Note: the PDK is modified. The flow below ran on IHP SG13G2 with a modified .lib file, in which the cells' delays, pin capacitances and power were randomly rescaled. The results are therefore not those of the original IHP SG13G2. The other PDK files (.lef, .gds, wire RC) are unchanged.

$ cat config.mk
export PLATFORM = ihp-sg13g2
export DESIGN_NAME = mem_access_unit_flat
export DESIGN_NICKNAME = d
export VERILOG_FILES = /design/src/rtl/mem_access_unit_pkg.sv /design/src/rtl/mem_access_unit_if.sv /design/src/rtl/mem_access_unit_load_format.sv /design/src/rtl/mem_access_unit.sv /design/src/flat_wrapper.sv
export SDC_FILE = /design/constraint.sdc
export NUM_CORES = 1
export LEC_CHECK = 0
export BUFFER_PORTS_ARGS = -buffer_cell sg13g2_buf_2
export CAP_MARGIN = 15
export CORE_AREA = 20 20 146 118
export CTS_BUF_LIST = sg13g2_buf_4
export DETAILED_ROUTE_END_ITERATION = 8
export DIE_AREA = 0 0 166 138
export GPL_TIMING_DRIVEN = 0
export LIB_FILES = /design/modified/sg13g2_stdcell_typ_1p20V_25C.lib
export PLACE_DENSITY = 0.71
export SLEW_MARGIN = 5
export SYNTH_ARGS = -nofsm -noshare
export SYNTH_HDL_FRONTEND = slang
export SYNTH_HIERARCHICAL = 1
export SYNTH_SLANG_ARGS = --single-unit
$ cat constraint.sdc
create_clock -name clk -period 2.2 [get_ports clk]
set_input_delay 0.11 -clock clk [delete_from_list [all_inputs] [get_ports clk]]
set_output_delay 0.11 -clock clk [all_outputs]
set_load 0.05 [all_outputs]
$ cat src/rtl/mem_access_unit_pkg.sv
// -----------------------------------------------------------------------------
// lc3b_types: shared types for the LC-3b memory access unit.
//   lc3b_word          - 16-bit data / address word
//   lc3b_mem_wmask     - 2-bit byte enable mask
//   mem_access_state_t - access sequencer states (IDLE -> ACCESS -> RESP)
//   mem_op_t           - captured operation kind
//   byte_replicate     - copies a byte into both lanes for byte stores
// -----------------------------------------------------------------------------
package lc3b_types;

    typedef logic [15:0] lc3b_word;
    typedef logic [1:0]  lc3b_mem_wmask;

    typedef enum logic [1:0] {
        MA_IDLE   = 2'b00,
        MA_ACCESS = 2'b01,
        MA_RESP   = 2'b10
    } mem_access_state_t;

    typedef enum logic {
        OP_READ  = 1'b0,
        OP_WRITE = 1'b1
    } mem_op_t;

    // A byte store puts the low byte on both lanes; the byte enables pick the lane.
    function automatic lc3b_word byte_replicate(input logic [7:0] b);
        return {b, b};
    endfunction

endpackage

$ cat src/rtl/mem_access_unit_if.sv
// -----------------------------------------------------------------------------
// Bus interfaces of the memory access unit.
//   mem_access_unit_cpu_if : CPU-side request/response bus.
//       master = CPU (drives requests), slave = access unit (drives response).
//   mem_access_unit_mem_if : memory-side bus.
//       master = access unit (drives request), slave = memory (drives response).
// -----------------------------------------------------------------------------
interface mem_access_unit_cpu_if;
    import lc3b_types::*;

    logic          cpu_read;
    logic          cpu_write;
    logic          cpu_ldb;
    logic          cpu_stb;
    lc3b_word      cpu_addr;
    lc3b_word      cpu_wdata;
    lc3b_mem_wmask cpu_wmask;
    logic          cpu_byte_sel;
    logic          cpu_resp;
    logic          cpu_err;
    logic          cpu_busy;
    lc3b_word      cpu_rdata;

    modport master (
        output cpu_read, cpu_write, cpu_ldb, cpu_stb, cpu_addr, cpu_wdata,
               cpu_wmask, cpu_byte_sel,
        input  cpu_resp, cpu_err, cpu_busy, cpu_rdata
    );

    modport slave (
        input  cpu_read, cpu_write, cpu_ldb, cpu_stb, cpu_addr, cpu_wdata,
               cpu_wmask, cpu_byte_sel,
        output cpu_resp, cpu_err, cpu_busy, cpu_rdata
    );
endinterface

interface mem_access_unit_mem_if;
    import lc3b_types::*;

    logic          mem_read;
    logic          mem_write;
    lc3b_word      mem_address;
    lc3b_word      mem_wdata;
    lc3b_mem_wmask mem_byte_enable;
    logic          mem_resp;
    lc3b_word      mem_rdata;

    modport master (
        output mem_read, mem_write, mem_address, mem_wdata, mem_byte_enable,
        input  mem_resp, mem_rdata
    );

    modport slave (
        input  mem_read, mem_write, mem_address, mem_wdata, mem_byte_enable,
        output mem_resp, mem_rdata
    );
endinterface

$ cat src/rtl/mem_access_unit_load_format.sv
// -----------------------------------------------------------------------------
// mem_load_format: combinational load data formatter.
//   mem_rdata_i - raw word returned by memory
//   ldb_i       - byte load: zero-extend the selected byte
//   byte_sel_i  - selects the high byte for byte loads
//   data_o      - formatted load word
// -----------------------------------------------------------------------------
module mem_load_format
    import lc3b_types::*;
(
    input  lc3b_word mem_rdata_i,
    input  logic     ldb_i,
    input  logic     byte_sel_i,
    output lc3b_word data_o
);

    // Select and zero-extend the addressed byte, or pass the full word through.
    always_comb begin
        data_o = mem_rdata_i;
        if (ldb_i) begin
            if (byte_sel_i) begin
                data_o = {8'h00, mem_rdata_i[15:8]};
            end else begin
                data_o = {8'h00, mem_rdata_i[7:0]};
            end
        end else begin
            data_o = mem_rdata_i;
        end
    end

endmodule

$ cat src/rtl/mem_access_unit.sv
// -----------------------------------------------------------------------------
// mem_access_unit: sequences one CPU load/store onto the memory bus.
//   clk   - clock, rising edge
//   reset - synchronous, active-high
//   cpu   - CPU request/response bus (slave side)
//   mem   - memory request/response bus (master side)
// Optional feature: define MEM_ACCESS_TIMEOUT_EN to abort an access after
// TIMEOUT_CYCLES cycles without mem_resp (reported via cpu_err with cpu_resp).
// Without it cpu_err is tied low and ACCESS waits forever.
// -----------------------------------------------------------------------------
module mem_access_unit
    import lc3b_types::*;
#(
    parameter int TIMEOUT_CYCLES = 64
) (
    input  logic                  clk,
    input  logic                  reset,
    mem_access_unit_cpu_if.slave  cpu,
    mem_access_unit_mem_if.master mem
);

    mem_access_state_t state_q, state_d;
    mem_op_t           op_q, op_d;
    logic              ldb_q, ldb_d;
    logic              byte_sel_q, byte_sel_d;
    logic              mem_read_q, mem_read_d;
    logic              mem_write_q, mem_write_d;
    lc3b_word          mem_address_q, mem_address_d;
    lc3b_word          mem_wdata_q, mem_wdata_d;
    lc3b_mem_wmask     mem_be_q, mem_be_d;
    logic              cpu_resp_q, cpu_resp_d;
    logic              cpu_busy_q, cpu_busy_d;
    lc3b_word          cpu_rdata_q, cpu_rdata_d;
    logic              cpu_err_d;
    lc3b_word          fmt_s;

`ifdef MEM_ACCESS_TIMEOUT_EN
    localparam int WAIT_W = $clog2(TIMEOUT_CYCLES + 1);
    logic [WAIT_W-1:0] wait_q, wait_d;
    logic              cpu_err_q;
`endif

    mem_load_format u_load_format (
        .mem_rdata_i (mem.mem_rdata),
        .ldb_i       (ldb_q),
        .byte_sel_i  (byte_sel_q),
        .data_o      (fmt_s)
    );

    // Next-state and output-register logic of the access sequencer.
    always_comb begin
        state_d       = state_q;
        op_d          = op_q;
        ldb_d         = ldb_q;
        byte_sel_d    = byte_sel_q;
        mem_read_d    = mem_read_q;
        mem_write_d   = mem_write_q;
        mem_address_d = mem_address_q;
        mem_wdata_d   = mem_wdata_q;
        mem_be_d      = mem_be_q;
        cpu_resp_d    = 1'b0;
        cpu_rdata_d   = cpu_rdata_q;
        cpu_err_d     = 1'b0;
`ifdef MEM_ACCESS_TIMEOUT_EN
        wait_d        = wait_q;
`endif
        case (state_q)
            MA_IDLE: begin
                if (cpu.cpu_read || cpu.cpu_write) begin
                    // Read wins when both are requested together.
                    state_d       = MA_ACCESS;
                    op_d          = cpu.cpu_read ? OP_READ : OP_WRITE;
                    ldb_d         = cpu.cpu_ldb;
                    byte_sel_d    = cpu.cpu_byte_sel;
                    mem_read_d    = cpu.cpu_read;
                    mem_write_d   = ~cpu.cpu_read;
                    mem_address_d = cpu.cpu_addr;
                    mem_wdata_d   = (!cpu.cpu_read && cpu.cpu_stb) ?
                                    byte_replicate(cpu.cpu_wdata[7:0]) : cpu.cpu_wdata;
                    mem_be_d      = cpu.cpu_read ? 2'b11 : cpu.cpu_wmask;
`ifdef MEM_ACCESS_TIMEOUT_EN
                    wait_d        = {WAIT_W{1'b0}};
`endif
                end else begin
                    state_d = MA_IDLE;
                end
            end
            MA_ACCESS: begin
                if (mem.mem_resp) begin
                    state_d     = MA_RESP;
                    mem_read_d  = 1'b0;
                    mem_write_d = 1'b0;
                    cpu_resp_d  = 1'b1;
                    if (op_q == OP_READ) begin
                        cpu_rdata_d = fmt_s;
                    end else begin
                        cpu_rdata_d = cpu_rdata_q;
                    end
                end
`ifdef MEM_ACCESS_TIMEOUT_EN
                else if (wait_q == WAIT_W'(TIMEOUT_CYCLES - 1)) begin
                    // Last allowed ACCESS cycle elapsed: abort, keep cpu_rdata.
                    state_d     = MA_RESP;
                    mem_read_d  = 1'b0;
                    mem_write_d = 1'b0;
                    cpu_resp_d  = 1'b1;
                    cpu_err_d   = 1'b1;
                end else begin
                    wait_d = wait_q + WAIT_W'(1);
                end
`else
                else begin
                    state_d = MA_ACCESS;
                end
`endif
            end
            MA_RESP: begin
                state_d = MA_IDLE;
            end
            default: begin
                state_d     = MA_IDLE;
                mem_read_d  = 1'b0;
                mem_write_d = 1'b0;
            end
        endcase
        cpu_busy_d = (state_d != MA_IDLE);
    end

    // State and output registers.
    always_ff @(posedge clk) begin
        if (reset) begin
            state_q       <= MA_IDLE;
            op_q          <= OP_READ;
            ldb_q         <= 1'b0;
            byte_sel_q    <= 1'b0;
            mem_read_q    <= 1'b0;
            mem_write_q   <= 1'b0;
            mem_address_q <= 16'h0000;
            mem_wdata_q   <= 16'h0000;
            mem_be_q      <= 2'b11;
            cpu_resp_q    <= 1'b0;
            cpu_busy_q    <= 1'b0;
            cpu_rdata_q   <= 16'h0000;
        end else begin
            state_q       <= state_d;
            op_q          <= op_d;
            ldb_q         <= ldb_d;
            byte_sel_q    <= byte_sel_d;
            mem_read_q    <= mem_read_d;
            mem_write_q   <= mem_write_d;
            mem_address_q <= mem_address_d;
            mem_wdata_q   <= mem_wdata_d;
            mem_be_q      <= mem_be_d;
            cpu_resp_q    <= cpu_resp_d;
            cpu_busy_q    <= cpu_busy_d;
            cpu_rdata_q   <= cpu_rdata_d;
        end
    end

`ifdef MEM_ACCESS_TIMEOUT_EN
    // Timeout wait counter and abort flag.
    always_ff @(posedge clk) begin
        if (reset) begin
            wait_q    <= {WAIT_W{1'b0}};
            cpu_err_q <= 1'b0;
        end else begin
            wait_q    <= wait_d;
            cpu_err_q <= cpu_err_d;
        end
    end

    assign cpu.cpu_err = cpu_err_q;
`else
    assign cpu.cpu_err = 1'b0;
`endif

    assign cpu.cpu_resp        = cpu_resp_q;
    assign cpu.cpu_busy        = cpu_busy_q;
    assign cpu.cpu_rdata       = cpu_rdata_q;
    assign mem.mem_read        = mem_read_q;
    assign mem.mem_write       = mem_write_q;
    assign mem.mem_address     = mem_address_q;
    assign mem.mem_wdata       = mem_wdata_q;
    assign mem.mem_byte_enable = mem_be_q;

endmodule

$ cat src/flat_wrapper.sv
// flat-port wrapper written by rule: the top's interface ports become plain ports
module mem_access_unit_flat import lc3b_types::*;
#(
    parameter int TIMEOUT_CYCLES = 64
)
  (clk, reset, cpu_cpu_read, cpu_cpu_write, cpu_cpu_ldb, cpu_cpu_stb, cpu_cpu_addr, cpu_cpu_wdata, cpu_cpu_wmask, cpu_cpu_byte_sel, cpu_cpu_resp, cpu_cpu_err, cpu_cpu_busy, cpu_cpu_rdata, mem_mem_read, mem_mem_write, mem_mem_address, mem_mem_wdata, mem_mem_byte_enable, mem_mem_resp, mem_mem_rdata);
  mem_access_unit_cpu_if cpu_i ();
  mem_access_unit_mem_if mem_i ();
  input  logic clk;
  input  logic reset;
  input wire logic [$bits(cpu_i.cpu_read)-1:0] cpu_cpu_read;
  input wire logic [$bits(cpu_i.cpu_write)-1:0] cpu_cpu_write;
  input wire logic [$bits(cpu_i.cpu_ldb)-1:0] cpu_cpu_ldb;
  input wire logic [$bits(cpu_i.cpu_stb)-1:0] cpu_cpu_stb;
  input wire logic [$bits(cpu_i.cpu_addr)-1:0] cpu_cpu_addr;
  input wire logic [$bits(cpu_i.cpu_wdata)-1:0] cpu_cpu_wdata;
  input wire logic [$bits(cpu_i.cpu_wmask)-1:0] cpu_cpu_wmask;
  input wire logic [$bits(cpu_i.cpu_byte_sel)-1:0] cpu_cpu_byte_sel;
  output wire logic [$bits(cpu_i.cpu_resp)-1:0] cpu_cpu_resp;
  output wire logic [$bits(cpu_i.cpu_err)-1:0] cpu_cpu_err;
  output wire logic [$bits(cpu_i.cpu_busy)-1:0] cpu_cpu_busy;
  output wire logic [$bits(cpu_i.cpu_rdata)-1:0] cpu_cpu_rdata;
  output wire logic [$bits(mem_i.mem_read)-1:0] mem_mem_read;
  output wire logic [$bits(mem_i.mem_write)-1:0] mem_mem_write;
  output wire logic [$bits(mem_i.mem_address)-1:0] mem_mem_address;
  output wire logic [$bits(mem_i.mem_wdata)-1:0] mem_mem_wdata;
  output wire logic [$bits(mem_i.mem_byte_enable)-1:0] mem_mem_byte_enable;
  input wire logic [$bits(mem_i.mem_resp)-1:0] mem_mem_resp;
  input wire logic [$bits(mem_i.mem_rdata)-1:0] mem_mem_rdata;
  assign cpu_i.cpu_read = cpu_cpu_read;
  assign cpu_i.cpu_write = cpu_cpu_write;
  assign cpu_i.cpu_ldb = cpu_cpu_ldb;
  assign cpu_i.cpu_stb = cpu_cpu_stb;
  assign cpu_i.cpu_addr = cpu_cpu_addr;
  assign cpu_i.cpu_wdata = cpu_cpu_wdata;
  assign cpu_i.cpu_wmask = cpu_cpu_wmask;
  assign cpu_i.cpu_byte_sel = cpu_cpu_byte_sel;
  assign cpu_cpu_resp = cpu_i.cpu_resp;
  assign cpu_cpu_err = cpu_i.cpu_err;
  assign cpu_cpu_busy = cpu_i.cpu_busy;
  assign cpu_cpu_rdata = cpu_i.cpu_rdata;
  assign mem_mem_read = mem_i.mem_read;
  assign mem_mem_write = mem_i.mem_write;
  assign mem_mem_address = mem_i.mem_address;
  assign mem_mem_wdata = mem_i.mem_wdata;
  assign mem_mem_byte_enable = mem_i.mem_byte_enable;
  assign mem_i.mem_resp = mem_mem_resp;
  assign mem_i.mem_rdata = mem_mem_rdata;
  mem_access_unit #(.TIMEOUT_CYCLES(TIMEOUT_CYCLES)) u_core (.clk(clk), .reset(reset), .cpu(cpu_i), .mem(mem_i));
endmodule
$ cat ihp-sg13g2_excerpts/config.mk
# From ihp-sg13g2/config.mk (excerpt)
# The design's config.mk overrides what is set with ?=.
export DONT_USE_CELLS += \
sg13g2_lgcp_1 \
sg13g2_sighold \
sg13g2_slgcp_1 \
sg13g2_dfrbp_2
export IO_PLACER_V ?= Metal2
export IO_PLACER_H ?= Metal3
export MIN_ROUTING_LAYER    ?= Metal2
export MAX_ROUTING_LAYER    ?= Metal5
$ cat ihp-sg13g2_excerpts/tech.lef
# From ihp-sg13g2/lef/sg13g2_tech.lef (excerpt)
LAYER Metal1
  TYPE ROUTING ;
  DIRECTION HORIZONTAL ;
  PITCH 0.42 ;
  WIDTH 0.16 ;
END Metal1
LAYER Metal2
  TYPE ROUTING ;
  DIRECTION VERTICAL ;
  PITCH 0.48 ;
  WIDTH 0.20 ;
END Metal2
LAYER Metal3
  TYPE ROUTING ;
  DIRECTION HORIZONTAL ;
  PITCH 0.42 ;
  WIDTH 0.20 ;
END Metal3
LAYER Metal4
  TYPE ROUTING ;
  DIRECTION VERTICAL ;
  PITCH 0.48 ;
  WIDTH 0.20 ;
END Metal4
LAYER Metal5
  TYPE ROUTING ;
  DIRECTION HORIZONTAL ;
  PITCH 0.42 ;
  WIDTH 0.20 ;
END Metal5
# From ihp-sg13g2/lef/sg13g2_stdcell.lef (excerpt)
SITE CoreSite
  CLASS CORE ;
  SIZE 0.48 BY 3.78 ;
END CoreSite
$ cat ihp-sg13g2_excerpts/setRC.tcl
# From ihp-sg13g2/setRC.tcl (excerpt)
# Resistance in kohm and capacitance in pF, per um of wire. Final timing uses extracted values instead.
set_layer_rc -layer Metal2 -resistance 2.53519E-03 -capacitance 1.69121E-04
set_layer_rc -layer Metal3 -resistance 1.54329E-03 -capacitance 1.82832E-04
set_layer_rc -layer Metal4 -resistance 6.31424E-04 -capacitance 1.66454E-04
set_layer_rc -layer Metal5 -resistance 6.84051E-04 -capacitance 8.57431E-05
set_wire_rc -signal -resistance 2.07259E-03 -capacitance 1.73072E-04
set_wire_rc -clock -resistance 2.48603E-03 -capacitance 1.44812E-04
$ cat ihp-sg13g2_excerpts/modified/cells.lib
/* Modified .lib (not the original IHP SG13G2 values) */
/* Excerpt of the modified library that the flow read. Cells: for some kinds of gate, the type with
   the most instances after synthesis of run 1. Some cells of the worst setup path after layout of
   run 1 are included. Some of that path's arcs have their delay table, with only the index points
   near the path's slews and loads. The other tables are samples, cut to their first index points.
   Everything else is left out. */
/* /design/modified/sg13g2_stdcell_typ_1p20V_25C.lib (modified) */
library (sg13g2_stdcell_typ_1p20V_25C) {
  delay_model : table_lookup;
  capacitive_load_unit (1,pf);
  leakage_power_unit : "1pW";
  time_unit : "1ns";
  voltage_unit : "1V";
  nom_voltage : 1.2;
  power_lut_template (POWER_7x7ds1) {
    variable_1 : input_transition_time;
    variable_2 : total_output_net_capacitance;
  }
  lu_table_template (TIMING_DELAY_7x7ds1) {
    variable_1 : input_net_transition;
    variable_2 : total_output_net_capacitance;
  }
  power_lut_template (passive_POWER_7x1ds1) {
    variable_1 : input_transition_time;
  }
  cell (sg13g2_a21oi_1) {
    area : 9.072;
    cell_leakage_power : 233.533;
    pin (Y) {
      direction : "output";
      function : "!((A1*A2)+B1)";
      timing () {
        related_pin : "A1";
        timing_sense : negative_unate;
        timing_type : combinational;
        cell_rise (TIMING_DELAY_7x7ds1) {
          index_1 ("0.0186, 0.0966");
          index_2 ("0.001, 0.0234");
          values ( \
            "0.0534776, 0.203721", \
            "0.0828185, 0.240725" \
          );
        }
      }
      internal_power () {
        related_pin : "B1";
        rise_power (POWER_7x7ds1) {
          index_1 ("0.0186, 0.0966");
          index_2 ("0.001, 0.0234");
          values ( \
            "0.00297645, 0.00357032", \
            "0.00289756, 0.00324001" \
          );
        }
      }
    }
    pin (A1) {
      direction : "input";
      capacitance : 0.00289336;
    }
    pin (A2) {
      direction : "input";
      capacitance : 0.00292751;
    }
    pin (B1) {
      direction : "input";
      capacitance : 0.00276316;
    }
  }
  cell (sg13g2_buf_1) {
    area : 7.2576;
    cell_leakage_power : 286.824;
    pin (X) {
      direction : "output";
      function : "A";
      timing () {
        related_pin : "A";
        timing_sense : positive_unate;
        timing_type : combinational;
        cell_rise (TIMING_DELAY_7x7ds1) {
          index_1 ("0.0186, 0.0966");
          index_2 ("0.0234, 0.039, 0.0648, 0.108");
          values ( \
            "0.202954, 0.279648, 0.406241, 0.617705", \
            "0.262641, 0.33946, 0.465854, 0.677642" \
          );
        }
      }
    }
    pin (A) {
      direction : "input";
      capacitance : 0.00237656;
    }
  }
  cell (sg13g2_dfrbpq_1) {
    area : 48.9888;
    cell_leakage_power : 1352.87;
    pin (Q) {
      direction : "output";
      function : "IQ";
      timing () {
        related_pin : "CLK";
        timing_sense : non_unate;
        timing_type : rising_edge;
        cell_fall (TIMING_DELAY_7x7ds1) {
          index_1 ("0.0186, 0.0966, 0.174");
          index_2 ("0.001, 0.0234, 0.039");
          values ( \
            "0.189771, 0.257215, 0.299789", \
            "0.23603, 0.303629, 0.346372", \
            "0.267128, 0.334692, 0.377387" \
          );
        }
      }
    }
    pin (CLK) {
      direction : "input";
      capacitance : 0.00296356;
      internal_power () {
        rise_power (passive_POWER_7x1ds1) {
          index_1 ("0.0186, 0.0966, 0.174");
          values ( \
            "0.0127038, 0.0122596, 0.0122899" \
          );
        }
      }
    }
    pin (D) {
      direction : "input";
      capacitance : 0.00151899;
    }
    pin (RESET_B) {
      direction : "input";
      capacitance : 0.00544273;
    }
    ff (IQ,IQN) {
      clear : "RESET_B'";
      clocked_on : "CLK";
      next_state : "D";
    }
  }
  cell (sg13g2_inv_1) {
    area : 5.4432;
    cell_leakage_power : 83.1642;
    pin (Y) {
      direction : "output";
      function : "!(A)";
      timing () {
        related_pin : "A";
        timing_sense : negative_unate;
        timing_type : combinational;
        cell_rise (TIMING_DELAY_7x7ds1) {
          index_1 ("0.0186, 0.0966");
          index_2 ("0.001, 0.0234, 0.039");
          values ( \
            "0.0335205, 0.138382, 0.208863", \
            "0.0649284, 0.207628, 0.280917" \
          );
        }
      }
    }
    pin (A) {
      direction : "input";
      capacitance : 0.00361299;
    }
  }
  cell (sg13g2_mux2_1) {
    area : 18.144;
    cell_leakage_power : 344.875;
    pin (X) {
      direction : "output";
      function : "(!S*A0)+(S*A1)";
      timing () {
        related_pin : "A0";
        timing_sense : positive_unate;
        timing_type : combinational;
        cell_rise (TIMING_DELAY_7x7ds1) {
          index_1 ("0.0186, 0.0966");
          index_2 ("0.001, 0.0234");
          values ( \
            "0.122865, 0.232691", \
            "0.178094, 0.288438" \
          );
        }
      }
    }
    pin (A0) {
      direction : "input";
      capacitance : 0.00336447;
    }
    pin (A1) {
      direction : "input";
      capacitance : 0.00349038;
    }
    pin (S) {
      direction : "input";
      capacitance : 0.00611088;
    }
  }
  cell (sg13g2_nand2_1) {
    area : 7.2576;
    cell_leakage_power : 181.178;
    pin (Y) {
      direction : "output";
      function : "!(A*B)";
      timing () {
        related_pin : "B";
        timing_sense : negative_unate;
        timing_type : combinational;
        cell_fall (TIMING_DELAY_7x7ds1) {
          index_1 ("0.0966, 0.174, 0.3294, 0.6408");
          index_2 ("0.001, 0.0234, 0.039");
          values ( \
            "0.0590975, 0.163409, 0.227233", \
            "0.0732315, 0.194395, 0.261362", \
            "0.0914098, 0.24511, 0.320457", \
            "0.115558, 0.324022, 0.416836" \
          );
        }
      }
      internal_power () {
        related_pin : "B";
        rise_power (POWER_7x7ds1) {
          index_1 ("0.0186, 0.0966, 0.174");
          index_2 ("0.001, 0.0234");
          values ( \
            "0.00260868, 0.00280599", \
            "0.00240467, 0.00262394", \
            "0.00256025, 0.00254147" \
          );
        }
      }
    }
    pin (A) {
      direction : "input";
      capacitance : 0.00297251;
    }
    pin (B) {
      direction : "input";
      capacitance : 0.00306746;
    }
  }
  cell (sg13g2_nor2_1) {
    area : 7.2576;
    cell_leakage_power : 145.945;
    pin (Y) {
      direction : "output";
      function : "!(A+B)";
    }
    pin (A) {
      direction : "input";
      capacitance : 0.00322312;
    }
    pin (B) {
      direction : "input";
      capacitance : 0.0030942;
    }
  }
  cell (sg13g2_nor2b_2) {
    area : 12.7008;
    pin (Y) {
      direction : "output";
      function : "!(A+!B_N)";
      timing () {
        related_pin : "B_N";
        timing_sense : positive_unate;
        timing_type : combinational;
        cell_rise (TIMING_DELAY_7x7ds1) {
          index_1 ("0.174, 0.3294");
          index_2 ("0.001, 0.0468, 0.078");
          values ( \
            "0.236856, 0.464537, 0.614917", \
            "0.298756, 0.529108, 0.679551" \
          );
        }
      }
    }
    pin (A) {
      direction : "input";
      capacitance : 0.00601195;
    }
    pin (B_N) {
      direction : "input";
      capacitance : 0.0028413;
    }
  }
  cell (sg13g2_o21ai_1) {
    area : 9.072;
    cell_leakage_power : 164.632;
    pin (Y) {
      direction : "output";
      function : "!((A1+A2)*B1)";
      timing () {
        related_pin : "A1";
        timing_sense : negative_unate;
        timing_type : combinational;
        cell_rise (TIMING_DELAY_7x7ds1) {
          index_1 ("0.0186, 0.0966, 0.174");
          index_2 ("0.001, 0.0234");
          values ( \
            "0.103604, 0.346622", \
            "0.14779, 0.39685", \
            "0.17652, 0.439836" \
          );
        }
      }
    }
    pin (A1) {
      direction : "input";
      capacitance : 0.00370871;
    }
    pin (A2) {
      direction : "input";
      capacitance : 0.00367466;
    }
    pin (B1) {
      direction : "input";
      capacitance : 0.00353059;
    }
  }
  cell (sg13g2_tiehi) {
    area : 7.2576;
    cell_leakage_power : 116.713;
    pin (L_HI) {
      direction : "output";
      function : "1";
    }
  }
}
The following results are with the modified .lib, not the original.
== The excerpt's cells in the synthesized netlist of run 1 ==
{| class="wikitable"
|+ Instances and area
! cell type !! number !! total area (um^2)
|-
| nand2_1 || 85 || 616.9
|-
| dfrbpq_1 || 59 || 2890.3
|-
| a21oi_1 || 47 || 426.4
|-
| nor2_1 || 18 || 130.6
|-
| mux2_1 || 16 || 290.3
|-
| buf_1 || 9 || 65.3
|-
| nor2b_2 || 3 || 38.1
|-
| o21ai_1 || 2 || 18.1
|-
| tiehi || 1 || 7.3
|-
| inv_1 || 1 || 5.4
|-
| types not in the excerpt (14) || 50 || 620.4
|-
| all cells || 291 || 5109.2
|}

== Cell delays on the worst setup path of the routed design of run 1 ==
Loads are pin plus wire capacitance. Wire resistance can move a delay away from a plain table lookup.

* Kind: register to register
* Launch clock arrival: 0.5350 ns

{| class="wikitable"
|+ Arc by arc
! cell type !! timing arc !! edges !! input wire delay (ns) !! input transition (ns) !! load capacitance (pF) !! cell delay (ns)
|-
| dfrbpq_1 || CLK -> Q || rise -> fall || 0.0000 || 0.0741 || 0.0231 || 0.2893
|-
| nor2_2 || B -> Y || fall -> rise || 0.0002 || 0.0950 || 0.0283 || 0.2454
|-
| nor2b_2 || B_N -> Y || rise -> rise || 0.0005 || 0.2256 || 0.0125 || 0.3150
|-
| buf_8 || A -> X || rise -> rise || 0.0001 || 0.1331 || 0.0756 || 0.2377
|-
| buf_8 || A -> X || rise -> rise || 0.0007 || 0.0928 || 0.0254 || 0.1785
|-
| buf_1 || A -> X || rise -> rise || 0.0005 || 0.0508 || 0.0427 || 0.3224
|-
| nand2_1 || B -> Y || rise -> fall || 0.0002 || 0.3149 || 0.0070 || 0.1303
|-
| a21oi_1 || A1 -> Y || fall -> rise || 0.0001 || 0.0841 || 0.0061 || 0.1135
|}

* Arrival: 2.3696 ns
* Required time: 2.5695 ns
* Setup slack: 0.2000 ns

The following results are with the modified .lib, not the original.
==> qor.yml, run 1 <==
critical_path:
  worst-path-stages: 7
  cp.arrival_ns: 2.37
  r2r_cells: 7
  cp_num_buf_inv: 3
  critPathMaxFanout: 8
  path_delay_family: "buffers and inverters"
  worstPathCellList: "nor2_2, nor2b_2, buf_8, buf_8, buf_1, nand2_1, a21oi_1"
  crit_path_max_incr_delay_ns: 0.32
  critPathCaptureType: "register"
  start_kind: "register"
  crit_top_cell: "buf_8"
  crit_required_ns: 2.57
  cpMaxStageDelayCell: "buf_1"
  crit_type: "register to register"
floorplan:
  io_pins: 113
  start_util_pct: 43.0
  die_area_sq_um: 22900
  n_tap_cell: 0
  core_area_sq_um: 11900
  num_rows: 25
  die_h_um: 138
  die_width_um: 166
global_routing:
  grt.overflow.total: 0
  track_usage_pct: 7.76
  first_global_vias: 2811
  busiest_layer: "Metal2"
  grt_max_degree: 17
  antenna_found_initial: 0
  grt_use_metal2_pct: 19.4
  grt_pass1_wl_um: 19900
  grt_util_metal4_pct: 0
  grt_util_metal3_pct: 12.5
finish:
  drive_above_1_share_pct: 28.6
  synthToLayoutAreaGrowth_pct: 51.2
  final_cell_area_sq_um: 7730
  nFillCells: 587
  diodes: 0
  fin_nets: 601
flow_run:
  cap_violations: 0
sta:
  setup_tns_ns: 0
  max-slew-margin-rel_pct: 83.8
  finalCriticalPeriod_ns: 2.00
  rsz0062_at_grt: "no"
  setup_violations: 0
  fin_crit_sh_pct: 90.9
  slew_viol_final: 0
  fmax_mhz: 500
  drv_fanout: 1
  holdWs_ns: 0.0558
  fin_worst_skew_ns: 0.00965
  hold_violations: 0
  fin_ws_ns: 0.200
  worst_pin_slew_ns: 0.406
place:
  port_buffers: 110
  placed_area_sq_um: 6640
  dp_hpwl_um: 9930
  pre_cts_slack_ns: -0.111
  gp_congestion: 0.568
cts:
  cts_buffers: 17
  cts.sinks: 59
  max-clock-path-buffers: 2
  clock_latency_ns: 0.54
  cts_tree: "done"
  path_clk_slew_ns: 0.08
  clock-root-buffer: "buf_4"
  h-tree-depth: 4
status:
  status: "finished, violations left"
  violations: "max-fanout violations"
yosys:
  seq_area_frac_synth_pct: 56.6
  yosysTopAreaCellShare_pct: 56.6
  synth-seq-cells: 59
  synth_cell_type_count: 24
  synth_warnings: 5
  synthCells: 291
  syn_area_sq_um: 5110
  yosysTopAreaCell: "dfrbpq_1"
  ys_top_cells_by_area: "dfrbpq_1 (57%), nand2_1 (12%), a21oi_1 (8.3%)"
  syn_area_per_cell_sq_um: 17.6
min_path:
  holdPathStages: 3
  min_path_type: "input pin to register"
drt:
  wirelength_um: 13200
  dr.pass1.iters: 4
  wl_metal2_um: 7180
  via_per_inst: 4.90
  drc_errors: 0
  ant_nets: 0
  vias: 2673
  metal4_wirelength_um: 212
  wl_metal3_um: 5770
  first_iter_violations: 153
  wire_per_inst_um: 24.1
pwr:
  p_per_area_nw_per_um2: 370
  vdd_ir_drop_max_v: 0.0131
  power.leakage_nw: 685
flip-flops by register name, indices dropped and copies added (netlist names):
| name | cells |
|---|---|
| u_core/op_q | 1 |
| u_core/ldb_q | 1 |
| u_core/state_q | 2 |
| u_core/mem.mem_write | 1 |
| u_core/byte_sel_q | 1 |
| u_core/mem.mem_address | 16 |
| u_core/mem.mem_read | 1 |
| u_core/mem.mem_wdata | 16 |
| u_core/cpu.cpu_resp | 1 |
| u_core/cpu.cpu_busy | 1 |
| u_core/cpu.cpu_rdata | 16 |
| u_core/mem.mem_byte_enable | 2 |
cell usage in the layout, fill, tap and decap left out, types with 6 or more instances in the layout:
master and instances:
buf_2 118, nand2_1 85, dfrbpq_1 59, tiehi 59, dlygate4sd3_1 49, a21oi_1 47, buf_1 21, buf_4 18
nor2_1 18, mux2_1 16, nor2b_1 12, inv_1 6, nor3_1 6
Yosys cell counts:
master / instances
a21oi_1: 47
nor2_1: 18
mux2_1: 16
inv_1: 1
buf_8: 5
dfrbpq_1: 59
nand2_2: 1
nor3_1: 6
nor2b_1: 12
nor2_2: 5
buf_2: 4
nand2b_2: 1
buf_4: 1
buf_1: 9
o21ai_1: 2
buf_16: 1
a22oi_1: 3
nor2b_2: 3
nand2b_1: 5
tiehi: 1
nand2_1: 85
nand3b_1: 1
nor3_2: 4
tielo: 1
kinds of logic (layout without fill, tap and decap cells):
family          after synthesis  count (layout)  synth area share (%)
simple gates                141             141                  22.6
flops                        59              59                  56.6
compound gates               52              52                  9.34
buf+inv                      21             218                  5.58
mux                          16              16                  5.68
other cells                   2              60                 0.284
where the power goes:
group	switching, mW	internal [mW]	total [mW]
Clock	0.271	0.295	0.566
Combinational	0.282	0.233	0.515
Sequential	0.0269	1.75	1.78
area by class of cell:
type | count | area (sq um) | area share (%)
Buffer | 20 | 279 | 3.62
Clock buffer | 17 | 247 | 3.19
Clock inverter | 5 | 27.2 | 0.352
Inverter | 1 | 5.44 | 0.0705
Multi-Input combinational cell | 209 | 1920 | 24.8
Sequential cell | 59 | 2890 | 37.4
Tie cell | 60 | 435 | 5.64
Timing Repair Buffer | 175 | 1920 | 24.9
per-layer routing:
layer / vias to the layer above / part of all wire [%]
Metal1: 1446 / -
Metal2: 1195 / 55
Metal3: 32 / 44
Metal4: 0 / 1.6
Metal5: - / 0
metrics by stage:
stage	power (mW)	utilization (%)	std cells
2_1_floorplan	2.12	-	349
3_3_place_gp	2.25	54.9	459
3_5_place_dp	2.27	55.9	475
4_1_cts	2.87	64.8	545
5_1_grt	2.95	65.0	546
6_report	2.86	65.0	546
path summary, 6_finish.rpt:
| check | from | endpoint | slack [ns] |
|---|---|---|---|
| worst max register to register | u_core/state_q[0]$_SDFF_PP0_ | u_core/mem.mem_address[6]$_SDFFE_PP0P_ | 0.20 |
| worst max-delay path | u_core/state_q[0]$_SDFF_PP0_ | u_core/mem.mem_address[6]$_SDFFE_PP0P_ | 0.20 |
| worst min register to register | u_core/cpu.cpu_rdata[10]$_SDFFE_PP0P_ | u_core/cpu.cpu_rdata[10]$_SDFFE_PP0P_ | 0.37 |
| worst min-delay path | cpu_cpu_read | u_core/mem.mem_byte_enable[0]$_SDFFE_PP1P_ | 0.06 |
what timing repair did:
item                                    4_1_cts  5_1_grt
endpoints found under the setup margin        8       19
hold buffers                                 48        1
setup buffers                                 0        0
resized for setup                             1        3
endpoints found under the hold margin        49        1
worst reg2reg max path: cells and delay by family (launching register included):
kind | cells | stage delay (ns)
and+or+nand+nor | 3 | 0.70
buffers and inverters | 3 | 0.74
DFF | 1 | 0.29
AOI/OAI and AO/OA | 1 | 0.11
Note: power is estimated with default switching activity, not from simulation.
==> inputs of run 2 (changes only) <==
PLACE_DENSITY = 0.74   (was 0.71)
clock period = 1.8 ns   (was 2.2 ns; I/O delays follow)
The following results are with the modified .lib, not the original.
==> run 2 against run 1 <==
The flow still finishes with violations (max-fanout violations). Count of clock-buffer cells in the layout is the same. Core utilization increased by 1.0 points. Clock power up 22%. Sequential cell count did not move. Register-to-register slack got worse by 0.14 ns. Critical path depth shrank 2. Highest routed layer unchanged.
==> qor.yml, run 2 (synthesis gave the netlist of run 1 again) <==
cts:
  cts_buffers: 17  # unchanged
  clock-root-buffer: "buf_4"
  path_clk_slew_ns: 0.08  # about the same
  h-tree-depth: 4  # unchanged
  max-clock-path-buffers: 2  # unchanged
  cts.sinks: 59  # unchanged
  cts_tree: "done"
  clock_latency_ns: 0.55  # about the same
sta:
  fin_crit_sh_pct: 96.4  # +5.5 points
  finalCriticalPeriod_ns: 1.74  # -0.264 ns
  slew_viol_final: 0  # unchanged
  drv_fanout: 1  # unchanged
  fin_worst_skew_ns: 0.00698  # -0.00267 ns
  max-slew-margin-rel_pct: 83.6  # -0.26 points
  worst_pin_slew_ns: 0.412  # +0.00653 ns
  setup_violations: 0  # unchanged
  hold_violations: 0  # unchanged
  fmax_mhz: 576  # +15%
  holdWs_ns: 0.0698  # +0.0139 ns
drt:
  drc_errors: 0  # unchanged
  ant_nets: 0  # unchanged
  wirelength_um: 13400  # +1.4%
  wl_metal2_um: 7090  # -1.4%
  metal4_wirelength_um: 389  # +83%
  vias: 2754  # +3.0%
  first_iter_violations: 181  # +18%
  dr.pass1.iters: 4  # unchanged
  wl_metal3_um: 5880  # +1.8%
  wire_per_inst_um: 24.1  # +0.14%
  via_per_inst: 4.98  # +1.7%
place:
  port_buffers: 110  # unchanged
  gp_congestion: 0.583  # +2.7%
  place_inst: 475  # unchanged
  dp_hpwl_um: 10200  # +2.5%
critical_path:
  critPathCaptureType: "register"
  path_delay_family: "buffers and inverters"
  worstPathCellList: "nor2_2, buf_2, a22oi_1, dlygate4sd3_1, a21oi_1"
  cpMaxStageDelayCell: "dlygate4sd3_1"
  crit_required_ns: 2.20  # -0.37 ns
  cp.arrival_ns: 2.14  # -0.23 ns
  crit_path_max_incr_delay_ns: 0.71  # +0.39 ns
  critPathMaxFanout: 5  # -3
  start_kind: "register"
  crit_type: "register to register"
  cp_num_buf_inv: 2  # -1
floorplan:
  die_area_sq_um: 22900  # unchanged
  core_area_sq_um: 11900  # unchanged
  n_tap_cell: 0  # unchanged
  die_h_um: 138  # unchanged
  start_util_pct: 43.0  # unchanged
  num_rows: 25  # unchanged
  io_pins: 113  # unchanged
  die_width_um: 166  # unchanged
finish:
  layout_common_cells: "buf_2 (115), nand2_1 (85), tiehi (59), dfrbpq_1 (57), dlygate4sd3_1 (49)"
  layout_commonest_cell: "buf_2"
  fin_nets: 608  # +1.2%
  diodes: 0  # unchanged
  drive_above_1_share_pct: 29.1  # +0.54 points
  synthToLayoutAreaGrowth_pct: 53.6
  seqCellArea_sq_um: 2890  # +0.13%
  nFillCells: 616  # +4.9%
  multi_input_area_sq_um: 1920  # unchanged
  fin_cells: 553  # +1.3%
pwr:
  p_per_area_nw_per_um2: 449  # +21%
  vdd_ir_drop_max_v: 0.00864  # -34%
  power.leakage_nw: 663  # -3.3%
  finalPower_mw: 3.52  # +23%
global_routing:
  track_usage_pct: 7.95  # +0.18 points
  first_global_vias: 2882  # +2.5%
  grt.overflow.total: 0  # unchanged
  grt_max_degree: 17  # unchanged
  antenna_found_initial: 0  # unchanged
  grt_pass1_wl_um: 20300  # +2.1%
flow_run:
  cap_violations: 0  # unchanged
status:
  violations: "max-fanout violations"
  status: "finished, violations left"
min_path:
  min_path_type: "input pin to register"
-- run 2: cell types whose count changed in the layout (fill, tap and decap cells not counted) --
cell,before,now
buf_1,21,25
buf_2,118,115
buf_4,18,21
buf_8,5,8
dfrbpq_1,59,57
dfrbpq_2,0,2
-- run 2: per-stage QoR --
step	setup WS, ns	util, %	instance area, sq um	TNS [ns]
after floorplan	0.387	-	5530	0
after global placement	0.292	54.9	6530	0
after detailed placement	-0.499	55.9	6640	-8.19
after CTS	0.00725	65.4	7770	0
after global routing	-0.00940	66.0	7850	-0.00940
final	0.0644	66.0	7850	0
-- run 2: power breakdown --
group / switching (mW) / total (mW) / internal [mW]
sequential: 0.0335 / 2.17 / 2.14
combinational: 0.348 / 0.653 / 0.306
clock: 0.332 / 0.693 / 0.361
-- run 2: worst paths after layout --
check	endpoint	from	cells after the start	slack [ns]
worst max-delay path	u_core/mem.mem_read$_SDFFE_PP0P_	u_core/state_q[0]$_SDFF_PP0_	5	0.06
worst min-delay path	u_core/mem.mem_wdata[10]$_SDFFE_PP0P_	cpu_cpu_wdata[10]	4	0.07
worst max register to register	u_core/mem.mem_read$_SDFFE_PP0P_	u_core/state_q[0]$_SDFF_PP0_	5	0.06
worst min register to register	u_core/mem.mem_address[11]$_SDFFE_PP0P_	u_core/mem.mem_address[11]$_SDFFE_PP0P_	2	0.37
-- run 2: timing repair --
item / CTS / global route
hold endpoints to repair: 50 / 0
pin swaps: 1 / 0
resized for setup: 10 / 7
setup buffers: 2 / 5
cloned: 0 / 0
setup endpoints to repair: 29 / 37
hold buffers: 49 / 0
-- run 2: per-layer routing --
metal / GRT usage, % / up-vias / part of all wire, %
Metal5: 0 / - / 0
Metal1: - / 1461 / -
Metal3: 12.6 / 62 / 44
Metal2: 19.9 / 1231 / 53
Metal4: 0.158 / 0 / 2.9
-- run 2: worst min-delay path: cells and delay by family --
| family | cells | cell delay (ns) |
|---|---|---|
| buffers and inverters | 1 | 0.11 |
| multiplexers | 1 | 0.19 |
| AND/OR/NAND/NOR | 2 | 0.20 |
-- run 2: final cells by class --
class | instances | area share [%]
sequential | 59 | 36.9
timing repair buffer | 182 | 25.8
multi-input combinational | 209 | 24.5
tie | 60 | 5.55
buffer | 20 | 3.75
clock buffer | 17 | 3.15
clock inverter | 5 | 0.347
inverter | 1 | 0.0694
